[config.mk]
export PLATFORM = ihp-sg13g2
export DESIGN_NAME = sram_access_ctrl
export DESIGN_NICKNAME = d
export VERILOG_FILES = /design/src/rtl/sram_access_ctrl.sv
export SDC_FILE = /design/constraint.sdc
export NUM_CORES = 1
export LEC_CHECK = 0
export ABC_AREA = 0
export BUFFER_PORTS_ARGS = -buffer_cell sg13g2_buf_2
export CORE_MARGIN = 18
export CORE_UTILIZATION = 27
export CTS_CLUSTER_SIZE = 5
export DETAILED_ROUTE_END_ITERATION = 16
export HOLD_SLACK_MARGIN = 0.08
export PLACE_DENSITY = 0.43
export SLEW_MARGIN = 20
export SYNTH_ARGS = -nofsm -noshare
export SYNTH_HDL_FRONTEND = slang
export SYNTH_SLANG_ARGS = --single-unit
[constraint.sdc]
create_clock -name clk -period 1.29 [get_ports clk]
set_input_delay 0.258 -clock clk [delete_from_list [all_inputs] [get_ports clk]]
set_output_delay 0.258 -clock clk [all_outputs]
set_load 0.05 [all_outputs]
[src/rtl/sram_access_ctrl.sv]
// SRAM array access sequencer: precharge, wordline/column access, sense, done.
// All array-side controls are registered from the next state so they switch glitch-free.
module sram_access_ctrl #(
    parameter int ADDR_W   = 6,
    parameter int COL_BITS = 2,
    parameter int DATA_W   = 8,
    parameter int ACC_CYC  = 2
) (
    input  logic                                clk,
    input  logic                                reset,
    input  logic                                req_valid,
    output logic                                req_ready,
    input  logic                                req_we,
    input  logic [ADDR_W-1:0]                   req_addr,
    input  logic [DATA_W-1:0]                   req_wdata,
    output logic                                rsp_valid,
    output logic [DATA_W-1:0]                   rsp_rdata,
    output logic                                precharge,
    output logic [(1<<(ADDR_W-COL_BITS))-1:0]   wl_sel,
    output logic [(1<<COL_BITS)-1:0]            col_sel,
    output logic                                write_en,
    output logic [DATA_W-1:0]                   wdata_drv,
    output logic                                sense_en,
    input  logic [DATA_W-1:0]                   sa_data
);

    localparam int ROW_W = ADDR_W - COL_BITS;
    localparam int NROW  = 1 << ROW_W;
    localparam int NCOL  = 1 << COL_BITS;
    localparam logic [3:0] ACC_LOAD = 4'(ACC_CYC - 1);

    // state | meaning
    // IDLE  | waiting for a request, req_ready high
    // PRE   | bitline precharge, one cycle
    // ACC   | wordline + column mux on for ACC_CYC cycles, write drivers on for writes
    // SENSE | sense amp enabled, read data captured at the end of the cycle
    // DONE  | one-cycle completion pulse
    typedef enum logic [2:0] {
        S_IDLE,
        S_PRE,
        S_ACC,
        S_SENSE,
        S_DONE
    } state_t;

    state_t              r_state;
    state_t              w_next;
    logic [3:0]          r_cnt;
    logic [3:0]          w_cnt_next;
    logic                w_accept;

    logic                r_we;
    logic [ADDR_W-1:0]   r_addr;
    logic [DATA_W-1:0]   r_wdata;

    logic                r_precharge;
    logic [NROW-1:0]     r_wl_sel;
    logic [NCOL-1:0]     r_col_sel;
    logic                r_write_en;
    logic [DATA_W-1:0]   r_wdata_drv;
    logic                r_sense_en;
    logic                r_rsp_valid;
    logic [DATA_W-1:0]   r_rdata;

    logic [NROW-1:0]     w_row_oh;
    logic [NCOL-1:0]     w_col_oh;
    logic                w_in_array;
    logic                w_drive_wr;

    assign req_ready = (r_state == S_IDLE) && !reset;
    assign w_accept  = req_valid && req_ready;

    always_comb begin
        w_next     = r_state;
        w_cnt_next = r_cnt;
        case (r_state)
            S_IDLE: begin
                if (w_accept) w_next = S_PRE;
            end
            S_PRE: begin
                w_next     = S_ACC;
                w_cnt_next = ACC_LOAD;
            end
            S_ACC: begin
                if (r_cnt == 4'd0) w_next = r_we ? S_DONE : S_SENSE;
                else               w_cnt_next = r_cnt - 4'd1;
            end
            S_SENSE: w_next = S_DONE;
            S_DONE:  w_next = S_IDLE;
            default: w_next = S_IDLE;
        endcase
    end

    always_comb begin
        w_row_oh = '0;
        w_col_oh = '0;
        w_row_oh[r_addr[ADDR_W-1:COL_BITS]] = 1'b1;
        w_col_oh[r_addr[COL_BITS-1:0]]      = 1'b1;
    end

    // Wordline and column mux stay on through SENSE so the sense amp sees the selected cell.
    assign w_in_array = (w_next == S_ACC) || (w_next == S_SENSE);
    assign w_drive_wr = (w_next == S_ACC) && r_we;

    always_ff @(posedge clk) begin
        if (reset) begin
            r_state     <= S_IDLE;
            r_cnt       <= '0;
            r_we        <= 1'b0;
            r_addr      <= '0;
            r_wdata     <= '0;
            r_precharge <= 1'b0;
            r_wl_sel    <= '0;
            r_col_sel   <= '0;
            r_write_en  <= 1'b0;
            r_wdata_drv <= '0;
            r_sense_en  <= 1'b0;
            r_rsp_valid <= 1'b0;
            r_rdata     <= '0;
        end else begin
            r_state     <= w_next;
            r_cnt       <= w_cnt_next;
            if (w_accept) begin
                r_we    <= req_we;
                r_addr  <= req_addr;
                r_wdata <= req_wdata;
            end
            r_precharge <= (w_next == S_PRE);
            r_wl_sel    <= w_in_array ? w_row_oh : '0;
            r_col_sel   <= w_in_array ? w_col_oh : '0;
            r_write_en  <= w_drive_wr;
            r_wdata_drv <= w_drive_wr ? r_wdata : '0;
            r_sense_en  <= (w_next == S_SENSE);
            r_rsp_valid <= (w_next == S_DONE);
            if (r_state == S_SENSE) r_rdata <= sa_data;
        end
    end

    assign precharge = r_precharge;
    assign wl_sel    = r_wl_sel;
    assign col_sel   = r_col_sel;
    assign write_en  = r_write_en;
    assign wdata_drv = r_wdata_drv;
    assign sense_en  = r_sense_en;
    assign rsp_valid = r_rsp_valid;
    assign rsp_rdata = r_rdata;

endmodule

* After elaboration in Yosys (flattened, before gate mapping)
Cells that the tools add are included.
** Cells by class
- $add $sub $neg :: 1
- $lt $le $gt $ge :: 4
- Equal/unequal tests :: 8
- Muxes and demuxes :: 10
- Bitwise logic cells :: 2
- Reduce and logical (&&, ||, !) cells :: 13
** Operator list (number)
- equality test 3 x 2 -> 1 bit (second input constant) :: 4
- one-hot mux 3 bit (4 select lines) :: 1
- 2-to-1 mux 3 bit :: 3
- one-hot mux 4 bit (2 select lines) :: 1
- equality test 3 x 1 -> 1 bit (second input constant) :: 2
- logical AND 1 bit :: 5
- < comparator 4 x 5 -> 1 bit (second input constant) :: 1
- demux 1 bit (select 4 bit) :: 1
- >= comparator 4 x 1 -> 1 bit (second input constant) :: 1
- zero test 4 bit :: 1
- 2-to-1 mux 4 bit :: 1
- OR reduction 2 bit :: 2
- subtractor 4 x 1 -> 4 bit (second input constant) :: 1
- equality test 3 bit (second input constant) :: 1
- zero test 3 bit :: 1
- < comparator 2 x 3 -> 1 bit (second input constant) :: 1
- demux 1 bit (select 2 bit) :: 1
- >= comparator 2 x 1 -> 1 bit (second input constant) :: 1
- 2-to-1 mux 1 bit :: 2
- inequality test 2 bit (second input constant) :: 1
- inverter 1 bit :: 2
- AND reduction 2 bit :: 1
- nonzero test 2 bit :: 1
- zero test 1 bit :: 1
- logical OR 1 bit :: 1
** Storage, ports and cells
- Flip-flop bits (word level) :: 62
- Bits of input ports :: 26
- Output and inout port bits :: 41
- Logic and storage cells :: 51

* Depth between registers and ports, before layout
Gate-level depths: netlist of the first run.
- Depth after elaboration :: 9
- Depth in mapped cells :: 6
- Gate-level depth less buffers :: 3

* Least setup slack after synthesis of the first run
Ideal clock, no wire load.
- Path kind :: reg-to-reg
- From :: reg r_state[2]
- To :: reg r_wdata[4]
- Library setup time :: 0.118 ns
- Arrival time :: 1.231 ns
- Required time :: 1.172 ns
- Slack :: -0.059 ns
- Cell stages (with the launch flop) :: 6
- Path buffers :: 2
- Clock period less this slack :: 1.349 ns
- Cell sequence :: dfrbpq_1 nor4_2 nand2_2 buf_8 buf_16 mux2_1
** On the way
- Cells in the longest elaborated chain, start to end :: 3
** RTL lines
- from (decl) :: line 46 : state_t r_state;
- from (signal assigned) :: line 121 : r_state <= w_next;
- zero test 3 bit :: line 70 : assign req_ready = (r_state == S_IDLE) && !reset;
- logical AND 1 bit :: line 70
- via req_ready :: line 12 : output logic req_ready,
- logical AND 1 bit :: line 71 : assign w_accept = req_valid && req_ready;
- to (signal assigned) :: line 126 : r_wdata <= req_wdata;
- to (decl) :: line 54 : logic [DATA_W-1:0] r_wdata;
The timed path passes the listed nets, and every way through them passes these cells.
A chain may end at the register's enable or synchronous reset.

* Final worst setup path of the first run
- From :: reg r_state[1]
- To :: out req_ready
** On the way
- Cells in the longest elaborated chain, start to end :: 2
** RTL lines (line)
- zero test 3 bit :: 70
- logical AND 1 bit :: 70
- to (decl) :: 12
No other way between the ends.

==> results of run 1 <==
cell families after synthesis:
kind of cell	Yosys count	share of synthesized area
XOR/XNOR	1	0.00307
multiplexers	23	0.0910
AND/OR/NAND/NOR	90	0.182
AO/OA/AOI/OAI	9	0.0223
buffers and inverters	30	0.0683
other	1	0.00154
flip-flops	61	0.632
sequential cells by signal (all words and copies together) (netlist names):
| register | count |
|---|---|
| rsp_rdata | 8 |
| r_we | 1 |
| precharge | 1 |
| write_en | 1 |
| sense_en | 1 |
| r_wdata | 8 |
| r_addr | 6 |
| wdata_drv | 8 |
| r_state | 3 |
| col_sel | 4 |
| r_cnt | 4 |
| wl_sel | 16 |
Yosys cell counts (all sizes together):
master | count | area (sq um)
nor2b | 8 | 72.6
or2 | 3 | 27.2
nand2b | 5 | 45.4
tiehi | 1 | 7.26
nor2 | 19 | 142
and2 | 8 | 72.6
nor3 | 9 | 88.9
a221oi | 3 | 43.5
xor2 | 1 | 14.5
inv | 17 | 92.5
nand3 | 3 | 27.2
nor4 | 24 | 272
nand2 | 5 | 39.9
nand3b | 1 | 12.7
nand4 | 4 | 43.5
o21ai | 1 | 9.07
dfrbpq | 61 | 2990
a21o | 2 | 25.4
or4 | 1 | 14.5
a21oi | 3 | 27.2
mux2 | 23 | 430
buf | 13 | 230
routing by layer:
layer,wire (microns),share of wire,track usage,vias to the layer above
Metal3,3760,0.45,0.0699,16
Metal5,0,0,0,-
Metal2,4640,0.55,0.104,763
Metal4,26,0.0031,0,0
Metal1,-,-,-,1057
layout make-up:
class	count	area [sq um]
Clock inverter	3	16.3
Fill cell	1117	10800
Tie cell	61	443
Multi-Input combinational cell	123	1410
Sequential cell	61	2990
Clock buffer	29	479
Inverter	17	92.5
Timing Repair Buffer	88	784
timing repair:
item | in CTS | in global routing
gates resized for setup | 0 | 1
setup buffers | 0 | 2
setup endpoints to repair | 0 | 2
per-stage QoR:
stage | utilization | hold WS (ns) | std cells
6_report | 0.366 | 0.122 | 382
2_1_floorplan | - | 0.253 | 275
3_3_place_gp | 0.336 | 0.260 | 348
5_1_grt | 0.366 | 0.0915 | 382
4_1_cts | 0.365 | 0.104 | 380
3_5_place_dp | 0.336 | 0.265 | 348
power breakdown:
group	switching [uW]	internal, uW
registers	26.0	2650
logic	185	133
clock network	575	1040
total	786	3830
how the worst max path moves through the flow:
stage                from         end  slack [ns]  depth (start not counted)
5_1_grt        r_state[1]   req_ready       0.007                          2
3_5_place_dp     r_cnt[3]  r_state[1]        0.09                          5
3_3_place_gp     r_cnt[3]  r_state[1]        0.08                          5
4_1_cts        r_state[1]   req_ready        0.03                          2
2_1_floorplan  r_state[2]  r_wdata[4]       0.001                          5
6_report       r_state[1]   req_ready         0.1                          2
worst max-delay path: cells and delay by family, from the launching register on:
| kind | cells | cell delay, ns |
|---|---|---|
| DFF | 1 | 0.24 |
| and+or+nand+nor | 1 | 0.19 |
| buffers and inverters | 1 | 0.17 |
==> flow_summary.yaml, run 1 <==
worst_setup_path:
  critical_path.max_stage_delay_ns: 0.24
  rr_startpoint: "r_state[1]"
  path_class: "flop to output port"
  rrSetupSlack_ns: 0.15
  crit_chain: "nor4_2 > buf_4"
  worst_setup_path_end_kind: "output port"
  critPathMaxFanout: 8
  r2r-end: "rsp_rdata[3]"
  worst_path_max_delay_cell: "dfrbpq_1"
  critPathLaunchType: "flop"
  r2r_cells: 5
  arrival_ns: 0.93
  required_ns: 1.03
place:
  dpl-instance-area_sq_um: 5700
  gp_congestion: 0.472
  port_buffers: 66
  dp_slack_ns: 0.0950
  hpwlAfterDp_mm: 6.54
min_path:
  whs_endpoint: "r_wdata[6]"
  whs_path_depth: 2
  worstHoldPathType: "input pin to flop"
  hold_start: "req_wdata[6]"
finish:
  num_antenna_cells: 0
  final_common_cell: "buf_2"
  drive_above_1_share: 0.257
  layout_common_cells: "buf_2, tiehi, dfrbpq_1, buf_1, nor4_1"
  nets: 395
  area_growth_syn_to_layout_pct: 31.4
  fin_area_sq_um: 6210
synth:
  avgSynthCellArea_sq_um: 22.0
  yosysSeqAreaShare: 0.632
  netlist_instances: 215
  yosysUniqueCellTypes: 31
  synth-seq-cells: 61
  synth.cell_area_sq_um: 4730
  yosysWarnings: 1
cts:
  cts_hold_buf: 0
  cts.clk_slew.worst_paths_ns: 0.03
  numCtsBuffers: 17
  cts_buffer_depth: 2
  cts_tree: "built"
  cts_root_buffer: "buf_4"
  htreeDepth: 4
  clk_latency_ns: 0.33
  clkSinkCount: 61
timing:
  layout_setup_ws_ns: 0.0995
  drv_fanout: 1
  rsz0062_at_grt: "no"
  fin_crit_ns: 1.19
  fmax_mhz: 840
  worst_slew_pin_slew_ns: 0.223
  slew_headroom: 0.911
  period_share: 0.923
  skew_ns: 0.00622
  finalHoldViolCount: 0
  setup_viol: 0
  final.setup.tns_ns: 0
  maxSlewViolCount: 0
power:
  vdd_ir_drop_max_uv: 13300
  finalPower_uw: 4610
  p_leak_uw: 0.694
  powerDensity_nw_per_um2: 743
global_routing:
  grt_pass1_wl_mm: 12.9
  antenna_found_initial: 0
  grt_pass1_vias: 1973
  overflow: 0
  grt_max_degree: 17
  grt.total_usage: 0.0426
drt:
  antenna_left: 0
  postRouteWirelength_mm: 8.42
  first_pass_iters: 4
  routed_via_density: 4.81
  drtIter0Drc: 60
  wire_per_inst_microns: 22.0
  via_count: 1836
  drcViolationCount: 0
floorplanning:
  ios: 67
  coreArea_sq_um: 17000
  start_util: 0.279
  die_w_microns: 168
  dieArea_sq_um: 28300
  die_h_microns: 168
  tap_cells: 0
  rows: 34
run_status:
  status: "complete, but fails checks"
  violations: "max-fanout violations"
job:
  maxCapViolCount: 0
Note: power is estimated with default switching activity, not from simulation.
==> inputs of run 2 (changes only) <==
--- a/config.mk
+++ b/config.mk
@@ -6,13 +6,15 @@
 export NUM_CORES = 1
 export LEC_CHECK = 0
 export ABC_AREA = 0
-export BUFFER_PORTS_ARGS = -buffer_cell sg13g2_buf_2
+export BUFFER_PORTS_ARGS = -buffer_cell sg13g2_buf_1
+export CAP_MARGIN = 40
 export CORE_MARGIN = 18
 export CORE_UTILIZATION = 27
 export CTS_CLUSTER_SIZE = 5
 export DETAILED_ROUTE_END_ITERATION = 16
 export HOLD_SLACK_MARGIN = 0.08
 export PLACE_DENSITY = 0.43
+export RECOVER_POWER = 100
 export SLEW_MARGIN = 20
 export SYNTH_ARGS = -nofsm -noshare
 export SYNTH_HDL_FRONTEND = slang
==> flow_summary.yaml, run 2 (same netlist as run 1, synthesis figures left out) <==
cts:
  clkSinkCount: 61
  clk_latency_ns: 0.34
  numCtsBuffers: 17
  cts.clk_slew.worst_paths_ns: 0.03
  cts_buffer_depth: 2
  htreeDepth: 4
  cts_root_buffer: "buf_4"
  cts_tree: "built"
power:
  powerDensity_nw_per_um2: 746
  p_leak_uw: 0.692
  vdd_ir_drop_max_uv: 9290
finish:
  area_growth_syn_to_layout_pct: 31.0
  largest_reg_flops: 16
  n_fill_cell: 1125
  nets: 403
  num_antenna_cells: 0
  fin_cells: 390
  ff_latch_area_sq_um: 2990
  layout_common_cells: "buf_1, tiehi, dfrbpq_1, nor4_1, inv_1"
  multiInputGateArea_sq_um: 1400
  final_common_cell: "buf_1"
  drive_above_1_share: 0.0821
place:
  dp_cells: 351
  port_buffers: 66
  hpwlAfterDp_mm: 6.33
  gp_congestion: 0.472
timing:
  drv_fanout: 1
  fmax_mhz: 849
  fin_crit_ns: 1.18
  worst_slew_pin_slew_ns: 0.235
  maxSlewViolCount: 0
  skew_ns: 0.0135
  final.setup.tns_ns: 0
  rsz0062_at_grt: "no"
  slew_headroom: 0.906
  setup_viol: 0
  finalHoldViolCount: 0
  period_share: 0.913
min_path:
  worstHoldPathType: "input pin to flop"
  hold_start: "req_addr[1]"
  whs_endpoint: "r_addr[1]"
  whs_path_depth: 2
run_status:
  status: "complete, but fails checks"
  violations: "max-fanout violations"
drt:
  drcViolationCount: 0
  wire_per_inst_microns: 21.3
  via_count: 1859
  postRouteWirelength_mm: 8.31
  antenna_left: 0
  routed_via_density: 4.77
  first_pass_iters: 4
  drtIter0Drc: 75
worst_setup_path:
  critPathMaxFanout: 6
  rrSetupSlack_ns: 0.18
  arrival_ns: 0.92
  required_ns: 1.03
  critPathLaunchType: "flop"
  rr_startpoint: "r_state[2]"
  path_class: "flop to output port"
  worst_setup_path_end_kind: "output port"
  r2r_cells: 5
  r2r-end: "r_addr[5]"
global_routing:
  antenna_found_initial: 0
  grt_pass1_vias: 1926
  grt_pass1_wl_mm: 13.1
  grt.total_usage: 0.0436
  grt_max_degree: 17
  overflow: 0
floorplanning:
  die_h_microns: 168
  die_w_microns: 168
  coreArea_sq_um: 17000
  dieArea_sq_um: 28300
  rows: 34
  ios: 67
  tap_cells: 0
  start_util: 0.279
job:
  maxCapViolCount: 0
run 2: worst max path at each step:
| stage | start | end | slack, ns | cells after the start |
|---|---|---|---|---|
| finish | r_state[2] | rsp_valid | 0.11 | 2 |
| global route | r_state[1] | req_ready | 0.02 | 3 |
| CTS | r_state[1] | req_ready | 0.01 | 3 |
| global placement | reset | r_wdata[3] | 0.16 | 5 |
| detailed placement | reset | r_wdata[3] | 0.16 | 5 |
| floorplan | r_state[2] | r_wdata[4] | 0.001 | 5 |
run 2: metrics by stage:
step / setup slack, ns / utilization / cell area, sq um / hold slack (ns) / total power [uW]
2_1_floorplan: 0.00133 / - / 5160 / 0.253 / 2950
3_3_place_gp: 0.161 / 0.331 / 5620 / 0.262 / 3020
3_5_place_dp: 0.160 / 0.331 / 5620 / 0.263 / 3020
4_1_cts: 0.0129 / 0.361 / 6120 / 0.0935 / 4680
5_1_grt: 0.0164 / 0.365 / 6190 / 0.0805 / 4820
6_report: 0.113 / 0.365 / 6190 / 0.117 / 4620
run 2: area by class of cell:
class                           count  area share
Clock buffer                       29      0.0774
Clock inverter                      3     0.00264
Inverter                           17      0.0149
Multi-Input combinational cell    123       0.227
Sequential cell                    61       0.483
Tie cell                           61      0.0715
Timing Repair Buffer               96       0.124
run 2: worst max-delay path: stages, from the launching register on:
cell and delay [ns]:
dfrbpq_1 0.21, buf_1 0.15, buf_1 0.24
run 2: metal layers:
metal   routed length (microns)  track usage
Metal2                     4520        0.109
Metal3                     3760       0.0701
Metal4                       29            0
Metal5                        0            0
run 2: repair_timing:
item	CTS	global route
endpoints found under the hold margin	0	4
endpoints found under the setup margin	0	1
resized for setup	0	2
hold buffers	0	4
setup buffers	0	3
run 2: report_power, final:
part,switching (uW),internal (uW)
Combinational,193,134
Clock,574,1040
Sequential,22.3,2650
Total,789,3830
==> inputs of run 3 (changes only) <==
--- a/config.mk
+++ b/config.mk
@@ -9,11 +9,11 @@
 export BUFFER_PORTS_ARGS = -buffer_cell sg13g2_buf_1
 export CAP_MARGIN = 40
 export CORE_MARGIN = 18
-export CORE_UTILIZATION = 27
+export CORE_UTILIZATION = 50
 export CTS_CLUSTER_SIZE = 5
 export DETAILED_ROUTE_END_ITERATION = 16
 export HOLD_SLACK_MARGIN = 0.08
-export PLACE_DENSITY = 0.43
+export PLACE_DENSITY = 0.77
 export RECOVER_POWER = 100
 export SLEW_MARGIN = 20
 export SYNTH_ARGS = -nofsm -noshare
==> constraint.sdc (replaced) <==
create_clock -name clk -period 1.2 [get_ports clk]
set_input_delay 0.24 -clock clk [delete_from_list [all_inputs] [get_ports clk]]
set_output_delay 0.24 -clock clk [all_outputs]
set_load 0.05 [all_outputs]
==> flow_summary.yaml, run 3 (same netlist as run 1, synthesis figures left out) <==
global_routing:
  grt_max_degree: 17
  overflow: 0
  grt_pass1_vias: 1882
  grt.total_usage: 0.0635
  grt_pass1_wl_mm: 12.1
  antenna_found_initial: 0
worst_setup_path:
  worst_setup_path_end_kind: "flop"
  required_ns: 1.40
  path_class: "flop to flop"
  critPathLaunchType: "flop"
  critPathMaxFanout: 8
  arrival_ns: 1.32
cts:
  clkSinkCount: 61
  clk_latency_ns: 0.32
  htreeDepth: 4
  cts_tree: "built"
  cts_buffer_depth: 2
  numCtsBuffers: 17
  cts_root_buffer: "buf_4"
  cts.clk_slew.worst_paths_ns: 0.03
timing:
  fmax_mhz: 895
  setup_viol: 0
  period_share: 0.931
  fin_crit_ns: 1.12
  maxSlewViolCount: 0
  layout_setup_ws_ns: 0.0827
  drv_fanout: 1
  whs_ns: 0.103
  rsz0062_at_grt: "yes"
  slew_headroom: 0.902
  skew_ns: 0.00437
  finalHoldViolCount: 0
  worst_slew_pin_slew_ns: 0.245
finish:
  fin_cells: 384
  num_antenna_cells: 0
  largest_reg_flops: 16
  drive_above_1_share: 0.0885
  final_common_cell: "buf_1"
  layout_common_cells: "buf_1, tiehi, dfrbpq_1, nor4_1, inv_1"
  area_growth_syn_to_layout_pct: 29.4
  n_fill_cell: 444
  nets: 397
  fin_area_sq_um: 6120
run_status:
  violations: "max-fanout violations"
  status: "complete, but fails checks"
min_path:
  worstHoldPathType: "input pin to flop"
power:
  powerDensity_nw_per_um2: 804
  p_leak_uw: 0.223
  vdd_ir_drop_max_uv: 5480
  finalPower_uw: 4920
place:
  dpl-instance-area_sq_um: 5570
  dp_cells: 347
  port_buffers: 66
  hpwlAfterDp_mm: 6.09
  gp_congestion: 0.489
  dp_slack_ns: -0.0159
floorplanning:
  dieArea_sq_um: 17700
  die_w_microns: 133
  die_h_microns: 133
  rows: 25
  coreArea_sq_um: 9160
  tap_cells: 0
  start_util: 0.516
  ios: 67
drt:
  postRouteWirelength_mm: 7.65
  drtIter0Drc: 108
  routed_via_density: 4.83
  first_pass_iters: 4
  via_count: 1855
  wire_per_inst_microns: 19.9
  antenna_left: 0
  drcViolationCount: 0
job:
  maxCapViolCount: 0
## run 3: final timing paths
kind / from / to / slack (ns) / cells after the start
max reg2reg: r_cnt[3] / wl_sel[12] / 0.08 / 4
max: r_cnt[3] / wl_sel[12] / 0.08 / 4
min: req_wdata[4] / r_wdata[4] / 0.10 / 2
min reg2reg: r_wdata[7] / wdata_drv[7] / 0.28 / 2
## run 3: area by class of cell
cell class	instances	area (sq um)	share of cell area
Clock inverter	3	16.3	0.00267
Multi-Input combinational cell	123	1410	0.231
Tie cell	61	443	0.0724
Sequential cell	61	2990	0.489
Inverter	17	92.5	0.0151
Timing Repair Buffer	90	680	0.111
Clock buffer	29	479	0.0783
## run 3: timing repair
action	in CTS	in global routing
hold buffers	0	1
hold endpoints to repair	0	1
pin swaps	1	1
setup endpoints to repair	4	5
setup buffers	1	3
resized for setup	1	3
## run 3: worst max-delay path, cell delays in order, from the launching register on
cell      delay [ns]
dfrbpq_1        0.21
or4_1           0.27
nor3_2          0.22
buf_1           0.20
nor4_1          0.08
## run 3: per-layer routing
metal   vias up  routed length (microns)  track usage
Metal3       37                     2930       0.0877
Metal5        -                        0            0
Metal1     1065                        -            -
Metal4        0                      255            0
Metal2      753                     4460        0.178
## run 3: power breakdown
part,internal (uW),switching (uW)
logic,132,201
clock network,1120,585
registers,2850,25.8
total,4100,812
## run 3: stage by stage
| stage | util | setup TNS (ns) |
|---|---|---|
| after global routing | 0.668 | -0.00714 |
| after detailed placement | 0.608 | -0.0159 |
| after CTS | 0.663 | 0 |
| final | 0.668 | 0 |
| after global placement | 0.608 | 0 |
| after floorplan | - | -0.878 |
